==> config.mk <==
export PLATFORM = asap7
export DESIGN_NAME = uart_tx_fifo_flat
export DESIGN_NICKNAME = d
export VERILOG_FILES = /design/src/rtl/uart_pkg.sv /design/src/rtl/uart_tx_fifo_if.sv /design/src/rtl/sync_fifo.sv /design/src/rtl/uart_tx_fifo.sv /design/src/flat_wrapper.sv
export SDC_FILE = /design/constraint.sdc
export NUM_CORES = 1
export LEC_CHECK = 0
export BUFFER_PORTS_ARGS = -buffer_cell BUFx3_ASAP7_75t_R
export CAP_MARGIN = 20
export CORE_MARGIN = 1
export CORE_UTILIZATION = 60
export CORNER = TC
export CTS_BUF_LIST = BUFx8_ASAP7_75t_R
export CTS_CLUSTER_SIZE = 8
export DETAILED_ROUTE_END_ITERATION = 12
export GPL_TIMING_DRIVEN = 0
export PLACE_DENSITY = 0.78
export SYNTH_ARGS = -nofsm -noshare
export SYNTH_HDL_FRONTEND = slang
export SYNTH_HIERARCHICAL = 1
export SYNTH_MINIMUM_KEEP_SIZE = 0
export SYNTH_SLANG_ARGS = --single-unit
==> constraint.sdc <==
# times in ps, capacitances in fF
create_clock -name clk -period 390 [get_ports clk]
set_clock_uncertainty 15 [all_clocks]
set_input_delay 19.5 -clock clk [delete_from_list [all_inputs] [get_ports clk]]
set_output_delay 19.5 -clock clk [all_outputs]
set_load 1 [all_outputs]
==> src/rtl/uart_pkg.sv <==
// Shared types and helpers for the buffered UART transmitter.
package uart_pkg;

  typedef enum logic [1:0] {
    NONE = 2'd0,
    ODD  = 2'd1,
    EVEN = 2'd2
  } parity_t;

  typedef enum logic [2:0] {
    ST_IDLE,
    ST_START,
    ST_DATA,
    ST_PARITY,
    ST_STOP
  } uart_tx_state_t;

  // Clock cycles per bit, rounded to nearest.
  function automatic int calc_spb(input int clk_freq, input int baud_rate);
    return (clk_freq + baud_rate / 2) / baud_rate;
  endfunction

endpackage

==> src/rtl/uart_tx_fifo_if.sv <==
// Write-side handshake of the UART transmitter.
interface uart_tx_fifo_if #(
  parameter int DATA_BITS = 8
);
  logic                 i_data_valid;
  logic [DATA_BITS-1:0] i_data;
  logic                 o_data_ready;

  modport master (output i_data_valid, i_data, input o_data_ready);
  modport slave  (input i_data_valid, i_data, output o_data_ready);
endinterface

==> src/rtl/sync_fifo.sv <==
// Single-clock FIFO: valid/ready push, pop strobe, occupancy count.
module sync_fifo #(
  parameter int WIDTH = 8,
  parameter int DEPTH = 4
) (
  input  logic                       clk,
  input  logic                       n_rst,
  input  logic                       push_valid,
  output logic                       push_ready,
  input  logic [WIDTH-1:0]           push_data,
  input  logic                       pop,
  output logic [WIDTH-1:0]           pop_data,
  output logic [$clog2(DEPTH):0]     count,
  output logic                       empty,
  output logic                       full
);
  localparam int AW = $clog2(DEPTH);
  localparam logic [AW:0] FULL_CNT = (AW+1)'(DEPTH);

  logic [WIDTH-1:0] mem [DEPTH];
  logic [AW-1:0]    wr_ptr, rd_ptr;
  logic             do_push, do_pop;

  assign empty      = (count == '0);
  assign full       = (count == FULL_CNT);
  assign push_ready = ~full;
  assign do_push    = push_valid & push_ready;
  assign do_pop     = pop & ~empty;
  assign pop_data   = mem[rd_ptr];

  // Pointers wrap naturally since DEPTH is a power of two.
  always_ff @(posedge clk or negedge n_rst) begin
    if (!n_rst) begin
      wr_ptr <= '0;
      rd_ptr <= '0;
      count  <= '0;
    end else begin
      if (do_push) wr_ptr <= wr_ptr + 1'b1;
      if (do_pop)  rd_ptr <= rd_ptr + 1'b1;
      case ({do_push, do_pop})
        2'b10:   count <= count + 1'b1;
        2'b01:   count <= count - 1'b1;
        default: count <= count;
      endcase
    end
  end

  // Storage needs no reset; entries are only read after being written.
  always_ff @(posedge clk) begin
    if (do_push) mem[wr_ptr] <= push_data;
  end

endmodule

==> src/rtl/uart_tx_fifo.sv <==
// Buffered UART transmitter: FIFO, CTS synchroniser, bit timer, shifter, FSM.
module uart_tx_fifo
  import uart_pkg::*;
#(
  parameter int CLK_FREQ   = 50000000,
  parameter int BAUD_RATE  = 115200,
  parameter int DATA_BITS  = 8,
  parameter int STOP_BITS  = 1,
  parameter int PARITY     = 0,
  parameter int FIFO_DEPTH = 4
) (
  input  logic                          clk,
  input  logic                          n_rst,
  uart_tx_fifo_if.slave                 bus,
  input  logic                          i_cts_n,
  output logic [$clog2(FIFO_DEPTH):0]   o_fifo_count,
  output logic                          o_busy,
  output logic                          o_tx
);
  localparam int SPB = calc_spb(CLK_FREQ, BAUD_RATE);
  localparam int CW  = (SPB > 1) ? $clog2(SPB) : 1;
  localparam bit PAR_EN  = (PARITY != int'(NONE));
  localparam bit PAR_ODD = (PARITY == int'(ODD));

  uart_tx_state_t       state, state_d;
  logic [CW-1:0]        smp_cnt;
  logic [3:0]           bit_cnt;
  logic [DATA_BITS-1:0] shift_q, fifo_data;
  logic                 par_q, tx_q;
  logic                 cts_meta, cts_sync, cts_ok;
  logic                 fifo_empty, fifo_full, fifo_ready, load, bit_end;

  sync_fifo #(.WIDTH(DATA_BITS), .DEPTH(FIFO_DEPTH)) u_fifo (
    .clk        (clk),
    .n_rst      (n_rst),
    .push_valid (bus.i_data_valid),
    .push_ready (fifo_ready),
    .push_data  (bus.i_data),
    .pop        (load),
    .pop_data   (fifo_data),
    .count      (o_fifo_count),
    .empty      (fifo_empty),
    .full       (fifo_full)
  );

  assign bus.o_data_ready = fifo_ready;
  assign o_busy  = (state != ST_IDLE) | ~fifo_empty;
  assign o_tx    = tx_q;
  assign cts_ok  = ~cts_sync;
  assign bit_end = (state != ST_IDLE) && (smp_cnt == CW'(SPB - 1));

  // A full FIFO must never advertise space.
  a_full_not_ready: assert property (@(posedge clk) disable iff (!n_rst) fifo_full |-> !fifo_ready);

  // Two-flop CTS synchroniser; resets to "not clear".
  always_ff @(posedge clk or negedge n_rst) begin
    if (!n_rst) begin
      cts_meta <= 1'b1;
      cts_sync <= 1'b1;
    end else begin
      cts_meta <= i_cts_n;
      cts_sync <= cts_meta;
    end
  end

  // FSM state register.
  always_ff @(posedge clk or negedge n_rst) begin
    if (!n_rst) state <= ST_IDLE;
    else        state <= state_d;
  end

  // Next state and pop; CTS only matters at frame boundaries.
  always_comb begin
    state_d = state;
    load    = 1'b0;
    case (state)
      ST_IDLE: if (!fifo_empty && cts_ok) begin
        load    = 1'b1;
        state_d = ST_START;
      end
      ST_START:  if (bit_end) state_d = ST_DATA;
      ST_DATA:   if (bit_end && bit_cnt == 4'(DATA_BITS - 1))
                   state_d = PAR_EN ? ST_PARITY : ST_STOP;
      ST_PARITY: if (bit_end) state_d = ST_STOP;
      ST_STOP:   if (bit_end && bit_cnt == 4'(STOP_BITS - 1)) begin
        if (!fifo_empty && cts_ok) begin
          load    = 1'b1;
          state_d = ST_START;
        end else begin
          state_d = ST_IDLE;
        end
      end
      default: state_d = ST_IDLE;
    endcase
  end

  // Bit timer and per-state bit index.
  always_ff @(posedge clk or negedge n_rst) begin
    if (!n_rst) begin
      smp_cnt <= '0;
      bit_cnt <= '0;
    end else begin
      if (state == ST_IDLE || bit_end) smp_cnt <= '0;
      else                             smp_cnt <= smp_cnt + 1'b1;
      if (state_d != state) bit_cnt <= '0;
      else if (bit_end)     bit_cnt <= bit_cnt + 1'b1;
    end
  end

  // Shifter and parity are captured from the popped word.
  always_ff @(posedge clk or negedge n_rst) begin
    if (!n_rst) begin
      shift_q <= '0;
      par_q   <= 1'b0;
    end else if (load) begin
      shift_q <= fifo_data;
      par_q   <= PAR_ODD ? ~^fifo_data : ^fifo_data;
    end else if (state == ST_DATA && bit_end) begin
      shift_q <= shift_q >> 1;
    end
  end

  // Registered line driver, one cycle behind the FSM.
  always_ff @(posedge clk or negedge n_rst) begin
    if (!n_rst) tx_q <= 1'b1;
    else begin
      case (state)
        ST_START:  tx_q <= 1'b0;
        ST_DATA:   tx_q <= shift_q[0];
        ST_PARITY: tx_q <= par_q;
        default:   tx_q <= 1'b1;
      endcase
    end
  end

endmodule
==> src/flat_wrapper.sv <==
// flat-port wrapper written by rule: the top's interface ports become plain ports
module uart_tx_fifo_flat import uart_pkg::*;
#(
  parameter int CLK_FREQ   = 50000000,
  parameter int BAUD_RATE  = 115200,
  parameter int DATA_BITS  = 8,
  parameter int STOP_BITS  = 1,
  parameter int PARITY     = 0,
  parameter int FIFO_DEPTH = 4
)
  (clk, n_rst, i_cts_n, o_fifo_count, o_busy, o_tx, bus_i_data_valid, bus_i_data, bus_o_data_ready);
  uart_tx_fifo_if #(.DATA_BITS(DATA_BITS)) bus_i ();
  input  logic clk;
  input  logic n_rst;
  input  logic i_cts_n;
  output logic [$clog2(FIFO_DEPTH):0] o_fifo_count;
  output logic o_busy;
  output logic o_tx;
  input wire logic [$bits(bus_i.i_data_valid)-1:0] bus_i_data_valid;
  input wire logic [$bits(bus_i.i_data)-1:0] bus_i_data;
  output wire logic [$bits(bus_i.o_data_ready)-1:0] bus_o_data_ready;
  assign bus_i.i_data_valid = bus_i_data_valid;
  assign bus_i.i_data = bus_i_data;
  assign bus_o_data_ready = bus_i.o_data_ready;
  uart_tx_fifo #(.CLK_FREQ(CLK_FREQ), .BAUD_RATE(BAUD_RATE), .DATA_BITS(DATA_BITS), .STOP_BITS(STOP_BITS), .PARITY(PARITY), .FIFO_DEPTH(FIFO_DEPTH)) u_core (.clk(clk), .n_rst(n_rst), .bus(bus_i), .i_cts_n(i_cts_n), .o_fifo_count(o_fifo_count), .o_busy(o_busy), .o_tx(o_tx));
endmodule
======== Yosys cells after proc, flatten, opt, wreduce, memory -nomap -nowiden ========
Memory sizes are Yosys's and may differ from the RTL's.
Index checks and enable logic that the tools add are counted.
cells by class
  reduce and logical (&&, ||, !) cells .... 15
  eq/ne operators ......................... 10
  add/sub/neg operators ................... 6
  muxes and demuxes ....................... 19
  bitwise gates (word level) .............. 6
operators by type and width
  cell                 count
  $mux 8               2
  $mux 3               5
  $pmux 3 s5           1
  $add 9x1->9 const B  1
  $eq 9x9->1 const B   1
  $mux 9               1
  $mux 4               2
  $reduce_xor 8->1     1
  $eq 3x2->1 const B   2
  $eq 3x3->1 const B   2
  $logic_not 3->1      2
  $pmux 3 s2           1
  $reduce_bool 2->1    3
  $logic_and 1x1->1    5
  $mux 1               5
  $add 2x1->2 const B  2
  $add 4x1->4 const B  1
  $eq 4x3->1 const B   1
  $logic_not 4->1      1
  $add 3x1->3 const B  1
  $eq 3x1->1 const B   1
  $ne 3x3->1           1
  $not 1->1            3
  $pmux 1 s3           1
  other kinds (9)      10
word-level totals
  RAM bits ................................ 32
  flip-flop bits (word level) ............. 35
  memories ................................ 1
  bits of input ports ..................... 12
  word-level logic and storage cells ...... 68
  output and inout bits ................... 6
memory list
  memory             words  bits a word  read ports  clocked after Yosys merged registers in  write ports  line             source
  u_core.u_fifo.mem  4      8            1           0                                        1            sync_fifo.sv:20  logic [WIDTH-1:0] mem [DEPTH];

======== Logic depth before layout (Yosys ltp) ========
  depth in word-level cells ............... 9
  depth in mapped cells ................... 11
  mapped depth without buffers ............ 9

======== Modules after synthesis ========
Netlist, hierarchy kept.
by module, submodules not included
  module        times used  cells each  area an instance (um2)
  sync_fifo     1           214         28.387
  uart_tx_fifo  1           164         23.838

======== Worst setup path before layout ========
No wires, ideal clock.
  path kind ............................... flip-flop to flip-flop
  from .................................... reg u_core.u_fifo.rd_ptr[0]
  to ...................................... reg u_core.par_q
  library setup time ...................... 24.5 ps
  period minus slack after synthesis ...... 339.2 ps
  cell stages (with the launch flop) ...... 11
  path slack .............................. 50.8 ps
  arrival time ............................ 299.6 ps
  path through ............................ DFFASRHQNx1 BUFx3 BUFx3 NAND2x1 OA211x2 AO21x1 XNOR2x2 XNOR2x2 XNOR2x2 AND3x1 AOI21x1
between the ends
  longest elaborated chain between the ends .. 2
RTL lines
  element                  line                 source
  start, declared          sync_fifo.sv:21      logic [AW-1:0] wr_ptr, rd_ptr;
  start signal, assigned   sync_fifo.sv:39      if (do_pop) rd_ptr <= rd_ptr + 1'b1;
  $mem_v2 4x8              -
  via u_core.fifo_data[2]  uart_tx_fifo.sv:28   logic [DATA_BITS-1:0] shift_q, fifo_data;
  $reduce_xor 8->1         uart_tx_fifo.sv:117  par_q <= PAR_ODD ? ~^fifo_data : ^fifo_data;
  end signal, assigned     uart_tx_fifo.sv:117
  end, declared            uart_tx_fifo.sv:29   logic par_q, tx_q;
The timed path passes the listed nets, and every way through them passes these cells.
A chain may end at the register's enable or synchronous reset.

======== Worst setup path after layout ========
  from .................................... reg u_core.smp_cnt[0]
  to ...................................... reg u_core.u_fifo.count[1]
between the ends
  longest elaborated chain between the ends .. 8
  elaborated cells on any way between the ends .. 10
RTL lines
  element                                                 line                 source
  start, declared                                         uart_tx_fifo.sv:26   logic [CW-1:0] smp_cnt;
  start signal, assigned                                  uart_tx_fifo.sv:104  else smp_cnt <= smp_cnt + 1'b1;
  $eq 9x9->1 *                                            uart_tx_fifo.sv:50   assign bit_end = (state != ST_IDLE) && (smp_cnt == CW'(SPB - 1));
  $logic_and 1x1->1 *                                     uart_tx_fifo.sv:50
  $logic_and 1x1->1 *                                     uart_tx_fifo.sv:85   ST_STOP: if (bit_end && bit_cnt == 4'(STOP_BITS - 1)) begin
  $mux 1 *                                                uart_tx_fifo.sv:85
  $pmux 1 s2 *                                            uart_tx_fifo.sv:76   case (state)
  via u_core.load                                         uart_tx_fifo.sv:31   logic fifo_empty, fifo_full, fifo_ready, load, bit_end;
  $and 1x1->1 *                                           sync_fifo.sv:28      assign do_pop = pop & ~empty;
  $eq 2x1->1 / $eq 2x2->1 (equally long branches)         sync_fifo.sv:40      case ({do_push, do_pop})
  $pmux 3 s2 / $reduce_bool 2->1 (equally long branches)  -
  end signal, assigned                                    sync_fifo.sv:41      2'b10: count <= count + 1'b1;
  end signal, assigned                                    sync_fifo.sv:42      2'b01: count <= count - 1'b1;
  end signal, assigned                                    sync_fifo.sv:43      default: count <= count;
  end, declared                                           sync_fifo.sv:13      output logic [$clog2(DEPTH):0] count,
Mark *: on every way through the listed nets, which the timed path passes. The rest lies on a longest branch.

==> impl_results.md <==
* Leakage power at 52.2 nW
* Initial DRC count at 81
* DP HPWL at 613 µm
* Fin. Hold Viols at 0
* DRC viols at 0
* Relative slew slack at 0.512
* Post-CTS sizing at 0
* Multi-input logic area at 25.2 µm²
* Cells after synthesis at 377
* Avg Inst Size Synth at 0.138 µm²
* Worst Path Max Fanout at 9
* F_max at around 2700 MHz
* Post-DR wirelength/cell at 1.65 µm
* Pin count of the biggest net entering global routing at 36
* Cell Rows at 34
* Core footprint at 85.3 µm²
* Max clock buf depth at 2
* Worst Setup End Kind: register
* Clock Sinks at 67
* Crit-path max cell delay at approximately 80 ps
* Max-Cap Viols at 0
* Placement Cell Area at between 50 and 60 µm²
* Register area at 22.6 µm²
* Placer congestion estimate at a little over 0.5
* Tightest Pin Transition at 156 ps
* Final Cycle Share at 0.959
* Starting Density at 0.612
* I/O pins at 18
* Pwr/cell area at 13500 nW/µm²
* Ant. Diodes at 0
* RSZ-0062 raised after global routing: no
* M3 Wirelength at 459 µm
* Post-Route WL at between 800 and 900 µm
* Crit path DAT at 394 ps
* Status: completed
* Worst Setup Start Kind: register
* M4 wirelength from detailed routing at about 57 µm
* ANT nets after route at 0
* Hold crit path type: in -> reg
* Area of the die at 128 µm²
* Vias in the first global route at 3259
* Worst VDD drop at between 3 and 4 mV
* CP Cell Sequence: INVx1, AND5x1, AO21x1, NAND2x2, INVx2, INVx1, OR3x1, NAND2x1, AO21x1
* Fill cells at ~460
* Post-layout minimum cycle time at 374 ps
* Area growth, synth to finish at 16.6%
* Register clock-pin slew on the reported worst setup and hold paths at 17 ps
* Port bufs at 17
* Final net count at 471
* Worst-Skew Late Latency at between 50 and 60 ps
* H-tree levels at 3
* Setup TNS at 0 ps
* Vias/cell at 6.51
* Worst EP required at 410 ps
* Final setup viols at 0
* CTS tree: done
* Remaining global-route overflow at 0
* Crit path kind: reg -> reg
* Final non-filler cell area at 60.8 µm²
* DIE HEIGHT at 11.3 µm
* Mapped Area at roughly 52 µm²
* First-pass GRT wire length at 1460 µm
* Die span in x at 11.3 µm
* Vias at roughly 3.5k
* CTS Buf Count at 9
* Synth warn at 34
* CP max-delay cell: DFFASRHQNx1
* 1st-pass router iterations at 4
* Share of cells above drive strength 1 at 0.356
* Wire length on M2 at between 300 and 400 µm
* Clk root buf: BUFx8
* Tot GR Track Use at 0.0894
* Final Slew Violations at 0
-- state kept, by name, summed over array words and instances (netlist names), 2 cells and up --
register / flops
u_core/u_fifo/wr_ptr: 2
u_core/bit_cnt: 4
u_core/smp_cnt: 9
u_core/shift_q: 8
u_core/state: 3
u_core/u_fifo/rd_ptr: 2
u_core/u_fifo/count: 3
u_core/u_fifo/mem: 32
-- final cells by class --
cell class	count	area share
timing repair buffer	38	0.0496
tap	68	0.0326
clock inverter	7	0.0105
inverter	46	0.0338
tie	35	0.0252
clock buffer	9	0.0259
sequential	67	0.371
buffer	19	0.0376
multi-input combinational	243	0.413
-- path summary, 6_finish.rpt --
check / start / to / slack [ps] / cells after the start
hold reg to reg: u_core/cts_meta$_DFF_PN1_ / u_core/cts_sync$_DFF_PN1_ / 33 / 1
setup reg to reg: u_core/smp_cnt[0]$_DFF_PN0_ / u_core/u_fifo/count[1]$_DFFE_PN0P_ / 16 / 9
setup / recovery: u_core/smp_cnt[0]$_DFF_PN0_ / u_core/u_fifo/count[1]$_DFFE_PN0P_ / 16 / 9
min in group asynchronous: n_rst / u_core/bit_cnt[2]$_DFFE_PN0P_ / 8 / 3
max in group asynchronous: n_rst / u_core/cts_meta$_DFF_PN1_ / 278 / 3
hold / removal: bus_i_data[6] / u_core/u_fifo/mem[1][6]$_DFFE_PP_ / 2 / 4
-- power by group --
| part | internal [W] | switching (W) | total (W) |
|---|---|---|---|
| combinational | 0.000196 | 0.000135 | 0.000330 |
| clock | 0.0000878 | 0.0000856 | 0.000173 |
| sequential | 0.000275 | 0.0000431 | 0.000318 |
-- critical path, delay by kind of cell, from the launching register on --
family                 cells  cell delay [ps]
AOI/OAI and AO/OA          2               57
and+or+nand+nor            4              131
buffers and inverters      3               71
DFF                        1               78
-- placed cells by master, fill, tap and decap left out, types with 9 or more instances in the layout --
cell	count
AND3x1	28
AO21x1	34
BUFx2	28
BUFx3	20
BUFx8	9
DFFASRHQNx1	35
DFFHQNx1	32
INVx1	44
NAND2x1	42
NOR2x1	11
OA211x2	12
OA21x2	33
OR3x1	10
TIEHIx1	35
XNOR2x2	12
-- per-layer routing --
layer,GRT usage,up-vias,share of wire
M4,0.0199,19,0.065
M2,0.198,1916,0.39
M1,-,1390,-
M6,0,0,0
M3,0.189,138,0.52
M5,0.0280,0,0.023
M7,0,-,0
-- what timing repair did --
action | in CTS | in global routing
setup buffers | 0 | 0
hold endpoints to repair | 67 | 0
hold buffers | 21 | 0
-- through the flow --
stage                     instances  power [W]  setup slack [ps]  hold slack [ps]  utilization
final                           532   0.000822              15.9             1.72        0.714
after detailed placement        495   0.000650              15.8             8.65        0.670
after global routing            532   0.000846              5.76             1.79        0.714
after global placement          495   0.000646              18.9             8.53        0.670
after floorplan                 410   0.000611              50.8            -22.2            -
after CTS                       532   0.000824              16.3            0.843        0.714
No activity file was read; power rests on OpenSTA's default activity.
